## config.mk

```make
export PLATFORM = asap7
export DESIGN_NAME = fip_div_seq
export DESIGN_NICKNAME = d
export VERILOG_FILES = /design/src/rtl/fip_pkg.sv /design/src/rtl/fip_div_post.sv /design/src/rtl/fip_div_seq.sv
export SDC_FILE = /design/constraint.sdc
export NUM_CORES = 1
export LEC_CHECK = 0
export BUFFER_PORTS_ARGS = -buffer_cell BUFx4_ASAP7_75t_R
export CORE_MARGIN = 1
export CORE_UTILIZATION = 56
export CORNER = BC
export CTS_BUF_LIST = BUFx8_ASAP7_75t_R BUFx16f_ASAP7_75t_R
export CTS_CLUSTER_DIAMETER = 8
export CTS_CLUSTER_SIZE = 20
export DETAILED_ROUTE_END_ITERATION = 16
export GPL_ROUTABILITY_DRIVEN = 0
export PLACE_DENSITY = 0.77
export SETUP_SLACK_MARGIN = 5.0
export SLEW_MARGIN = 40
export SYNTH_ARGS = -nofsm -noshare
export SYNTH_HDL_FRONTEND = slang
export SYNTH_HIERARCHICAL = 1
export SYNTH_MINIMUM_KEEP_SIZE = 0
export SYNTH_SLANG_ARGS = --single-unit
```

## constraint.sdc

```tcl
# times in ps, capacitances in fF
create_clock -name i_clk -period 380 [get_ports i_clk]
set_input_delay 76 -clock i_clk [delete_from_list [all_inputs] [get_ports i_clk]]
set_output_delay 76 -clock i_clk [all_outputs]
set_load 10 [all_outputs]
```

## src/rtl/fip_pkg.sv

```systemverilog
`default_nettype none
// ============================================================================
// Module      : fip_pkg
// Description : Shared fixed-point helpers. Range constants, range functions
//               and the sequential divider state type.
// Revision    : 1.0 - initial release
// ============================================================================
package fip_pkg;

    // Q16.16 range limits for the legacy 32-bit datapaths
    localparam logic [31:0] FIP_MAX = 32'h7FFF_FFFF;
    localparam logic [31:0] FIP_MIN = 32'h8000_0000;

    // Sequential divider control states
    typedef enum logic [1:0] {
        IDLE = 2'd0,
        DIV  = 2'd1,
        FIN  = 2'd2
    } fip_div_state_t;

    // Largest positive two's-complement value of the given width (zero-extended)
    function automatic logic [63:0] fip_max(input int width);
        return (64'd1 << (width - 1)) - 64'd1;
    endfunction

    // Bit pattern of the most negative value of the given width (zero-extended)
    function automatic logic [63:0] fip_min(input int width);
        return 64'd1 << (width - 1);
    endfunction

endpackage : fip_pkg
`default_nettype wire

```

## src/rtl/fip_div_post.sv

```systemverilog
`default_nettype none
// ============================================================================
// Module      : fip_div_post
// Description : Combinational post-processing for iterative fixed-point
//               units: optional round, sign apply, saturate/wrap, overflow.
// Revision    : 1.0 - initial release
// ============================================================================
module fip_div_post #(
    parameter int WIDTH = 32,
    parameter int QW    = 48,
    parameter int SAT   = 1,
    parameter int ROUND = 0
) (
    input  logic [QW-1:0]    i_raw,
    input  logic             i_neg,
    input  logic             i_dbz,
    input  logic             i_xneg,
    output logic [WIDTH-1:0] o_z,
    output logic             o_ovf
);
    import fip_pkg::*;

    localparam logic [QW-1:0]    c_pos_lim = QW'(fip_max(WIDTH));
    localparam logic [QW-1:0]    c_neg_lim = QW'(fip_min(WIDTH));
    localparam logic [WIDTH-1:0] c_max     = WIDTH'(fip_max(WIDTH));
    localparam logic [WIDTH-1:0] c_min     = WIDTH'(fip_min(WIDTH));

    logic [QW-1:0]    w_mag;
    logic [WIDTH-1:0] w_wrap;
    logic             w_range_ovf;

    // With rounding the raw quotient carries one extra guard bit below the LSB
    generate
        if (ROUND != 0) begin : g_round
            assign w_mag = (i_raw >> 1) + QW'(i_raw[0]);
        end else begin : g_trunc
            assign w_mag = i_raw;
        end
    endgenerate

    // Negating a zero magnitude yields zero, so no negative zero can appear
    assign w_wrap      = i_neg ? -w_mag[WIDTH-1:0] : w_mag[WIDTH-1:0];
    assign w_range_ovf = i_neg ? (w_mag > c_neg_lim) : (w_mag > c_pos_lim);

    // Divide-by-zero overrides everything; otherwise clamp or wrap on overflow
    always_comb begin
        o_z   = w_wrap;
        o_ovf = w_range_ovf;
        if (i_dbz) begin
            o_z   = i_xneg ? c_min : c_max;
            o_ovf = 1'b0;
        end else if (w_range_ovf && (SAT != 0)) begin
            o_z = i_neg ? c_min : c_max;
        end
    end

endmodule : fip_div_post
`default_nettype wire

```

## src/rtl/fip_div_seq.sv

```systemverilog
`default_nettype none
// ============================================================================
// Module      : fip_div_seq
// Description : Sequential signed fixed-point divider z = x / y, radix-2
//               restoring, one quotient bit per clock, fixed latency.
// Revision    : 1.0 - initial release
// ============================================================================
module fip_div_seq #(
    parameter int WIDTH    = 32,
    parameter int FRA_BITS = 16,
    parameter int SAT      = 1,
    parameter int ROUND    = 0
) (
    input  logic             i_clk,
    input  logic             i_rstn,
    input  logic             i_en,
    input  logic [WIDTH-1:0] i_x,
    input  logic [WIDTH-1:0] i_y,
    output logic [WIDTH-1:0] o_z,
    output logic             o_busy,
    output logic             o_valid,
    output logic             o_ovf,
    output logic             o_dbz
);
    import fip_pkg::*;

    localparam int N    = WIDTH + FRA_BITS + ROUND;
    localparam int SH   = FRA_BITS + ROUND;
    localparam int CNTW = $clog2(N);

    fip_div_state_t   r_state;
    logic [CNTW-1:0]  r_cnt;
    logic [WIDTH:0]   r_rem;
    logic [N-1:0]     r_quo;     // dividend bits shift out MSB first, quotient bits shift in
    logic [WIDTH-1:0] r_ymag;
    logic             r_neg;
    logic             r_xneg;
    logic             r_ydz;
    logic [WIDTH-1:0] r_z;
    logic             r_busy;
    logic             r_valid;
    logic             r_ovf;
    logic             r_dbz;

    logic [WIDTH-1:0] w_xmag;
    logic [WIDTH-1:0] w_ymag;
    logic [N-1:0]     w_dvd;
    logic [WIDTH:0]   w_trial;
    logic [WIDTH:0]   w_diff;
    logic             w_ge;
    logic [WIDTH-1:0] w_post_z;
    logic             w_post_ovf;

    // Magnitudes as unsigned WIDTH-bit values; negating MIN gives 2^(WIDTH-1) exactly
    assign w_xmag  = i_x[WIDTH-1] ? -i_x : i_x;
    assign w_ymag  = i_y[WIDTH-1] ? -i_y : i_y;
    assign w_dvd   = N'(w_xmag) << SH;

    assign w_trial = {r_rem[WIDTH-1:0], r_quo[N-1]};
    assign w_ge    = (w_trial >= {1'b0, r_ymag});
    assign w_diff  = w_trial - {1'b0, r_ymag};

    fip_div_post #(
        .WIDTH (WIDTH),
        .QW    (N),
        .SAT   (SAT),
        .ROUND (ROUND)
    ) u_post (
        .i_raw  (r_quo),
        .i_neg  (r_neg),
        .i_dbz  (r_ydz),
        .i_xneg (r_xneg),
        .o_z    (w_post_z),
        .o_ovf  (w_post_ovf)
    );

    // Control FSM, restoring iteration and result registers
    always_ff @(posedge i_clk or negedge i_rstn) begin
        if (!i_rstn) begin
            r_state <= IDLE;
            r_cnt   <= '0;
            r_rem   <= '0;
            r_quo   <= '0;
            r_ymag  <= '0;
            r_neg   <= 1'b0;
            r_xneg  <= 1'b0;
            r_ydz   <= 1'b0;
            r_z     <= '0;
            r_busy  <= 1'b0;
            r_valid <= 1'b0;
            r_ovf   <= 1'b0;
            r_dbz   <= 1'b0;
        end else begin
            r_valid <= 1'b0;
            case (r_state)
                IDLE: begin
                    if (i_en) begin
                        r_neg   <= i_x[WIDTH-1] ^ i_y[WIDTH-1];
                        r_xneg  <= i_x[WIDTH-1];
                        r_ydz   <= (i_y == '0);
                        r_ymag  <= w_ymag;
                        r_quo   <= w_dvd;
                        r_rem   <= '0;
                        r_cnt   <= CNTW'(N - 1);
                        r_busy  <= 1'b1;
                        r_state <= DIV;
                    end
                end
                DIV: begin
                    r_rem <= w_ge ? w_diff : w_trial;
                    r_quo <= {r_quo[N-2:0], w_ge};
                    if (r_cnt == '0) begin
                        r_state <= FIN;
                    end else begin
                        r_cnt <= r_cnt - CNTW'(1);
                    end
                end
                FIN: begin
                    r_z     <= w_post_z;
                    r_ovf   <= w_post_ovf;
                    r_dbz   <= r_ydz;
                    r_valid <= 1'b1;
                    r_busy  <= 1'b0;
                    r_state <= IDLE;
                end
                default: begin
                    r_state <= IDLE;
                end
            endcase
        end
    end

    assign o_z     = r_z;
    assign o_busy  = r_busy;
    assign o_valid = r_valid;
    assign o_ovf   = r_ovf;
    assign o_dbz   = r_dbz;

endmodule : fip_div_seq
`default_nettype wire

```

==> impl_metrics.env, run 1 <==
export IMPL_timing_fmax_ghz=2.959
export IMPL_power_leakage_nw=124.0
export IMPL_ys_seq_area_frac=0.3289
export IMPL_synth_comb_area_leader="compound AO/OA/AOI/OAI gates"
export IMPL_num_fill_cells=1752
export IMPL_dr_pass1_iters=4
export IMPL_place_area_um2=202.5
export IMPL_synth_xor_area_share=0.1313
export IMPL_clock_latency_ps=62
export IMPL_core_area_um2=321.4
export IMPL_area_growth_pct=14.72
export IMPL_async_reset_ff_frac=1.000
export IMPL_final_hold_viol_count=0
export IMPL_routedWlPerCell_um=2.127
export IMPL_antenna_left=0
export IMPL_drv_cap=0
export IMPL_synthAdderAreaFrac=0.01544
export IMPL_critPathRequiredTime_ps=424
export IMPL_diodes=0
export IMPL_status="finished clean"
export IMPL_worst_slack_ps=42.04
export IMPL_final_cell_area_um2=210.2
export IMPL_gr_usage_all_layers=0.1132
export IMPL_cts_sinks=159
export IMPL_yosys_warnings=33
export IMPL_grt_max_degree=62
export IMPL_wl_m2_mm=1.450
export IMPL_h_tree_depth=4
export IMPL_route_top_layer_used="M5"
export IMPL_io_buffers=102
export IMPL_gr_total_overflow=0
export IMPL_period_minus_slack_ps=338.0
export IMPL_ys_flop_type="DFFASRHQNx1"
export IMPL_fin_cells=1766
export IMPL_die_h_um=20.09
export IMPL_yosys_area_share_simple=0.1897
export IMPL_criticalPathCategory="reg2reg"
export IMPL_start_util=0.5701
export IMPL_core_rowCount=66
export IMPL_cts_hold_buf=0
export IMPL_grt_pass1_vias=12353
export IMPL_fin_crit_sh=0.8894
export IMPL_ir_drop_mv=6.468
export IMPL_rsz0062_at_grt="no"
export IMPL_cts_buffer_depth=2
export IMPL_cellPowerDensity_mw_per_mm2=18490
export IMPL_fin_nets=1689
export IMPL_worst_pin_slew_ps=134.4
export IMPL_grt_pass1_wl_mm=6.057
export IMPL_post_cts_setup_buffers=0
export IMPL_cp_start_kind="register"
export IMPL_dp_cells=1734
export IMPL_drive_above_1_share=0.3617
export IMPL_setup_violations=0
export IMPL_post_synth_cell_area_avg_um2=0.1331
export IMPL_die_area_um2=403.6
export IMPL_ioPinCount=103
export IMPL_synth_cell_types=39
export IMPL_drc=0
export IMPL_synth_compound_area_frac=0.2650
export IMPL_m4WireLength_um=440
export IMPL_endpoint_kind="register"
export IMPL_ctsResizeCount=0
export IMPL_maxSlewViolCount=0
export IMPL_mappedNetlistArea_um2=183.2
export IMPL_path_clk_slew_ps=12
export IMPL_multi_input_area_um2=110.2
export IMPL_drt_iter0_drc=420
export IMPL_relSlewSlack=0.5800
export IMPL_die_x_um=20.09
export IMPL_synth_seq_cells=159
export IMPL_m3WireLength_mm=1.792
export IMPL_pre_cts_slack_ps=-10.35
export IMPL_vias=13779
export IMPL_syn_inst=1377
export IMPL_cts_tree="done"
export IMPL_routed_wl_mm=3.756
export IMPL_regArea_um2=60.27
export IMPL_arrival_ps=382
export IMPL_crit_fanout=4
export IMPL_worst_clock_skew_ps=6.319
export IMPL_hp_class="in2async"
export IMPL_cts_root_buffer="BUFx8"
export IMPL_dp_hpwl_mm=2.776
export IMPL_vias_per_cell=7.802
export IMPL_numCtsBuffers=17
-- cell usage after synthesis, types with 29 or more instances --
| cell type | number | area [um^2] |
|---|---|---|
| AND2x2 | 85 | 7.436 |
| AND3x1 | 38 | 3.324 |
| AO21x1 | 127 | 11.11 |
| AO221x1 | 32 | 4.666 |
| AO32x1 | 38 | 4.432 |
| AOI21x1 | 30 | 3.499 |
| BUFx2 | 75 | 5.468 |
| DFFASRHQNx1 | 159 | 60.27 |
| INVx1 | 156 | 6.823 |
| NAND2x1 | 62 | 5.424 |
| NOR2x1 | 48 | 4.199 |
| OA21x2 | 81 | 8.267 |
| OAI21x1 | 38 | 4.432 |
| OR2x2 | 31 | 2.712 |
| OR3x1 | 52 | 4.549 |
| OR4x1 | 35 | 3.572 |
| XNOR2x2 | 121 | 19.41 |
| XOR2x2 | 29 | 4.651 |
-- worst max-delay path, cell delays in order, from the launching register on --
cell and delay (ps):
DFFASRHQNx1 51, INVx1 12, AND2x2 18, FAx1 17
INVx1 12, MAJx2 21, AOI221x1 23, OA21x2 24
OR4x1 34, AO221x1 31, XNOR2x2 21, AO21x1 16
XNOR2x2 20, AO32x1 18
-- final timing paths --
check | start | to | slack (ps) | depth (start not counted)
max | r_ymag[0]$_DFFE_PN0P_ | r_rem[22]$_DFFE_PN0P_ | 42 | 13
min | i_rstn | r_rem[7]$_DFFE_PN0P_ | 27 | 1
max reg2reg | r_ymag[0]$_DFFE_PN0P_ | r_rem[22]$_DFFE_PN0P_ | 42 | 13
min reg2reg | r_ydz$_DFFE_PN0P_ | r_ydz$_DFFE_PN0P_ | 39 | 1
max in group asynchronous | i_rstn | o_ovf$_DFFE_PN0P_ | 268 | 2
min in group i_clk | i_y[28] | r_ydz$_DFFE_PN0P_ | 38 | 3
-- cell usage in the layout, fill, tap and decap left out, types with 4 or more instances in the layout --
master       synthesis  layout
DFFASRHQNx1        159     159
AO21x2              11      11
AOI211x1             6       6
BUFx6f               3       4
BUFx3                0      39
NAND2x1             62      62
OR4x1               35      35
AO21x1             127     127
INVx1              156     158
NOR2x1              48      48
BUFx4                0     102
AND4x1               7       7
OR3x1               52      52
AND3x1              38      38
AO22x1              10      10
XOR2x2              29      29
AO32x1              38      38
AO221x1             32      32
OA211x2             25      25
OR2x2               31      31
OA31x2               8       8
MAJx2               20      20
BUFx16f              0      16
OAI22x1             17      17
OR5x1               13      13
AOI21x1             30      30
TIEHIx1              1     159
OA21x2              81      81
XNOR2x2            121     121
AND2x2              85      85
OAI21x1             38      38
-- metrics by stage --
step                TNS, ps  hold WS [ps]    util  power, mW
detailed placement   -40.20         38.42  0.6301      3.134
floorplan                 0         36.87       -      2.897
CTS                       0         26.43  0.6541      3.876
global route              0         23.93  0.6541      4.004
global placement     -23.92         38.21  0.6301      3.112
finish                    0         26.96  0.6541      3.887
-- layer usage --
metal,global-route usage,vias to the layer above
M2,0.2869,7648
M5,0.02130,0
M3,0.2186,916
M7,0,-
M6,0,0
M1,-,5132
M4,0.02828,83
-- flip-flops by register name (all words and copies together), names as in the netlist --
register  count
r_rem        32
o_valid       1
o_dbz         1
r_ydz         1
r_xneg        1
r_state       2
r_quo        48
r_ymag       32
r_cnt         6
o_ovf         1
o_busy        1
r_neg         1
o_z          32
-- power by group --
group | internal, mW | total, mW | leakage (nW) | switching (mW)
Clock | 0.427 | 0.739 | 6.39 | 0.312
Sequential | 0.753 | 0.946 | 18.1 | 0.193
Combinational | 1.23 | 2.20 | 99.5 | 0.971
Total | 2.41 | 3.89 | 124 | 1.48
-- layout make-up --
cell class                 instances  share of cell area
clock buffer                      17             0.02525
clock inverter                    15             0.01144
inverter                         156             0.03246
multi-input combinational        983              0.5242
sequential                       159              0.2867
tap                              132             0.01831
tie                              159             0.03308
timing repair buffer             145             0.06853
-- cell families after synthesis --
family	Yosys count
AO/OA/AOI/OAI	431
XOR/XNOR	150
adder cells (fa/ha/maj)	21
buffers and inverters	234
flip-flops	159
other	1
AND/OR/NAND/NOR	381
Note: power is estimated with default switching activity, not from simulation.
==> inputs of run 2 (changes only) <==
- SYNTH_HIERARCHICAL: 1 -> default
- SYNTH_MINIMUM_KEEP_SIZE: 0 -> default
==> run 2 against run 1 <==
Worst setup slack got worse by 5.6 ps. Fmax shrank 1.6%. Non-clock buffer count rose by 4. Clock power hardly changed. Sequential cell count unchanged. Synthesized cell count decreased by 4.9%. Final cell count is 4.0% lower. Combinational power rose by 56%. Sequential power rose by 42%. Area after synthesis is 1.9% lower. Sequential share of layout area grew 0.44 points. Largest cell class unchanged.
==> impl_metrics.env, run 2 <==
export IMPL_status="finished clean"
export IMPL_dp_cells=1665
export IMPL_setup_violations=0
export IMPL_hp_class="in2async"
export IMPL_synth_compound_area_frac=0.2857
export IMPL_async_reset_ff_frac=1.000
export IMPL_crit_path_top_delay_cell="DFFASRHQNx1"
export IMPL_cts_sinks=159
export IMPL_start_util=0.5645
export IMPL_ir_drop_mv=9.867
export IMPL_yosys_warnings=1
export IMPL_pwr_share_comb=0.623
export IMPL_ys_seq_area_frac=0.3352
export IMPL_grt_pass1_vias=11960
export IMPL_h_tree_depth=4
export IMPL_arrival_ps=398
export IMPL_path_buf_inv=1
export IMPL_mappedNetlistArea_um2=179.8
export IMPL_drc=0
export IMPL_cts_root_buffer="BUFx8"
export IMPL_grt_pass1_wl_mm=5.875
export IMPL_post_cts_setup_buffers=0
export IMPL_yosys_area_top_type="DFFASRHQNx1"
export IMPL_synth_comb_area_leader="compound AO/OA/AOI/OAI gates"
export IMPL_yosys_area_share_simple=0.1902
export IMPL_hold_ws_ps=27.98
export IMPL_cts_hold_buf=0
export IMPL_crit_fanout=18
export IMPL_synth_xor_area_share=0.1160
export IMPL_routedWlPerCell_um=2.183
export IMPL_yosys_top_cells_count="DFFASRHQNx1, INVx1, XNOR2x2"
export IMPL_power_leakage_nw=119.5
export IMPL_worst_slack_ps=36.44
export IMPL_antenna_left=0
export IMPL_place_area_um2=199.3
export IMPL_switching_share=0.4094
export IMPL_final_cell_area_um2=207.0
export IMPL_largest_register_ffs=48
export IMPL_synth_top_area_share=0.3352
export IMPL_post_synth_cell_area_avg_um2=0.1374
export IMPL_gr_usage_all_layers=0.1141
export IMPL_vias_per_cell=8.068
export IMPL_crit_path_frequent_cell="AND4x1"
export IMPL_endpoint_kind="register"
export IMPL_rsz0062_at_grt="no"
export IMPL_cts_tree="done"
export IMPL_ys_flop_type="DFFASRHQNx1"
export IMPL_path_clk_slew_ps=12
export IMPL_final_cell_mix="DFFASRHQNx1, TIEHIx1, INVx1"
export IMPL_die_area_um2=396.7
export IMPL_multi_input_area_um2=108.1
export IMPL_drt_iter0_drc=373
export IMPL_area_growth_pct=15.13
export IMPL_synth_seq_cells=159
export IMPL_num_fill_cells=1633
export IMPL_die_x_um=19.92
export IMPL_cp_start_kind="register"
export IMPL_crit_path_cell_trace="AND4x1 -> AND5x1 -> AND4x1 -> AND3x1 -> AO21x1 -> AND2x2 -> BUFx3 -> OA211x2 -> AOI211x1 -> AO221x1"
export IMPL_synthAdderAreaFrac=0.009163
export IMPL_maxSlewViolCount=0
export IMPL_cp_slowest_stage_delay_ps=54
export IMPL_numCtsBuffers=17
export IMPL_die_h_um=19.92
export IMPL_m4WireLength_um=409
export IMPL_io_buffers=102
export IMPL_grt_max_degree=69
export IMPL_period_minus_slack_ps=343.6
export IMPL_final_hold_viol_count=0
export IMPL_vias=13684
export IMPL_power_internal_mw=3.262
export IMPL_p_sw_mw=2.261
export IMPL_synth_cell_types=36
export IMPL_crit_family="simple AND/OR/NAND/NOR gates"
export IMPL_diodes=0
export IMPL_gr_total_overflow=0
export IMPL_yosys_top_cells_area="DFFASRHQNx1, XNOR2x2, OA21x2"
export IMPL_fin_nets=1620
export IMPL_synth_most_common_cell="DFFASRHQNx1"
export IMPL_m3WireLength_mm=1.884
export IMPL_syn_inst=1309
export IMPL_critPathRequiredTime_ps=434
export IMPL_dr_pass1_iters=4
export IMPL_ioPinCount=103
export IMPL_p_clk_frac=0.134
export IMPL_timing_fmax_ghz=2.911
export IMPL_seq_power_share=0.243
export IMPL_core_area_um2=318.5
export IMPL_relSlewSlack=0.4382
export IMPL_core_rowCount=66
export IMPL_largest_register="r_quo"
export IMPL_ctsResizeCount=0
export IMPL_criticalPathCategory="reg2reg"
export IMPL_worst_pin_slew_ps=179.8
export IMPL_cellPowerDensity_mw_per_mm2=26680
export IMPL_fin_cells=1696
export IMPL_postLayoutCoreUtil=0.6499
export IMPL_wl_m2_mm=1.328
export IMPL_drive_above_1_share=0.3747
export IMPL_routed_wl_mm=3.702
export IMPL_dp_hpwl_mm=2.739
export IMPL_cts_buffer_depth=2
export IMPL_regArea_um2=60.27
export IMPL_pre_cts_slack_ps=-8.398
export IMPL_drv_cap=0
export IMPL_fin_crit_sh=0.9041
export IMPL_worst_clock_skew_ps=6.018
export IMPL_clock_latency_ps=62
## run 2: changes by cell type after synthesis, sizes merged, moves of 17 or more
cell,before,now
INV,156,122
OA21,81,100
NAND3,2,19
AO21,138,85
NOR2,48,11
OAI21,38,56
OR4,36,15
## run 2: area by class of cell
type                    instances  area share
flip-flops and latches        159      0.2912
clock buffers                  17     0.02564
well taps                     132     0.01859
clock inverters                14     0.01141
multi-input cells             944      0.5223
inverters                     122     0.02578
repair buffers                149     0.07156
tie cells                     159     0.03360
## run 2: cell families after synthesis
group	after synthesis
buffers and inverters	205
AO/OA/AOI/OAI	440
XOR/XNOR	130
adder cells (fa/ha/maj)	12
other	1
flip-flops	159
AND/OR/NAND/NOR	362
## run 2: stage by stage
step	TNS [ps]	power, mW
2_1_floorplan	-4.864	4.411
3_3_place_gp	-16.49	4.716
3_5_place_dp	-28.63	4.754
4_1_cts	0	5.498
5_1_grt	0	5.675
6_report	0	5.523
## run 2: routing by layer
layer / GRT usage / vias up
M7: 0 / -
M6: 0 / 0
M5: 0.01948 / 2
M4: 0.02316 / 93
M3: 0.2412 / 924
M2: 0.2704 / 7648
M1: - / 5017
## run 2: final timing paths
path	startpoint	to	slack [ps]	cells past startpoint
worst max register to register	r_quo[3]$_DFFE_PN0P_	o_z[9]$_DFFE_PN0P_	36	10
max in group asynchronous	i_rstn	r_rem[15]$_DFFE_PN0P_	237	2
min in group i_clk	i_y[16]	r_ymag[16]$_DFFE_PN0P_	38	3
worst max-delay path	r_quo[3]$_DFFE_PN0P_	o_z[9]$_DFFE_PN0P_	36	10
worst min-delay path	i_rstn	o_valid$_DFF_PN0_	28	1
worst min register to register	o_z[28]$_DFFE_PN0P_	o_z[28]$_DFFE_PN0P_	39	1
## run 2: power by group through the flow
stage	logic (mW)	clock network (mW)	registers (mW)
after floorplan	3.17	0	1.24
after global placement	3.37	0	1.34
after detailed placement	3.40	0	1.35
after CTS	3.42	0.742	1.34
after global routing	3.55	0.761	1.36
final	3.44	0.739	1.34
## run 2: worst register-to-register path: stages (launching register included)
cell and delay [ps]:
DFFASRHQNx1 54, AND4x1 43, AND5x1 48, AND4x1 37, AND3x1 23, AO21x1 18, AND2x2 35, BUFx3 27
OA211x2 22, AOI211x1 8, AO221x1 25
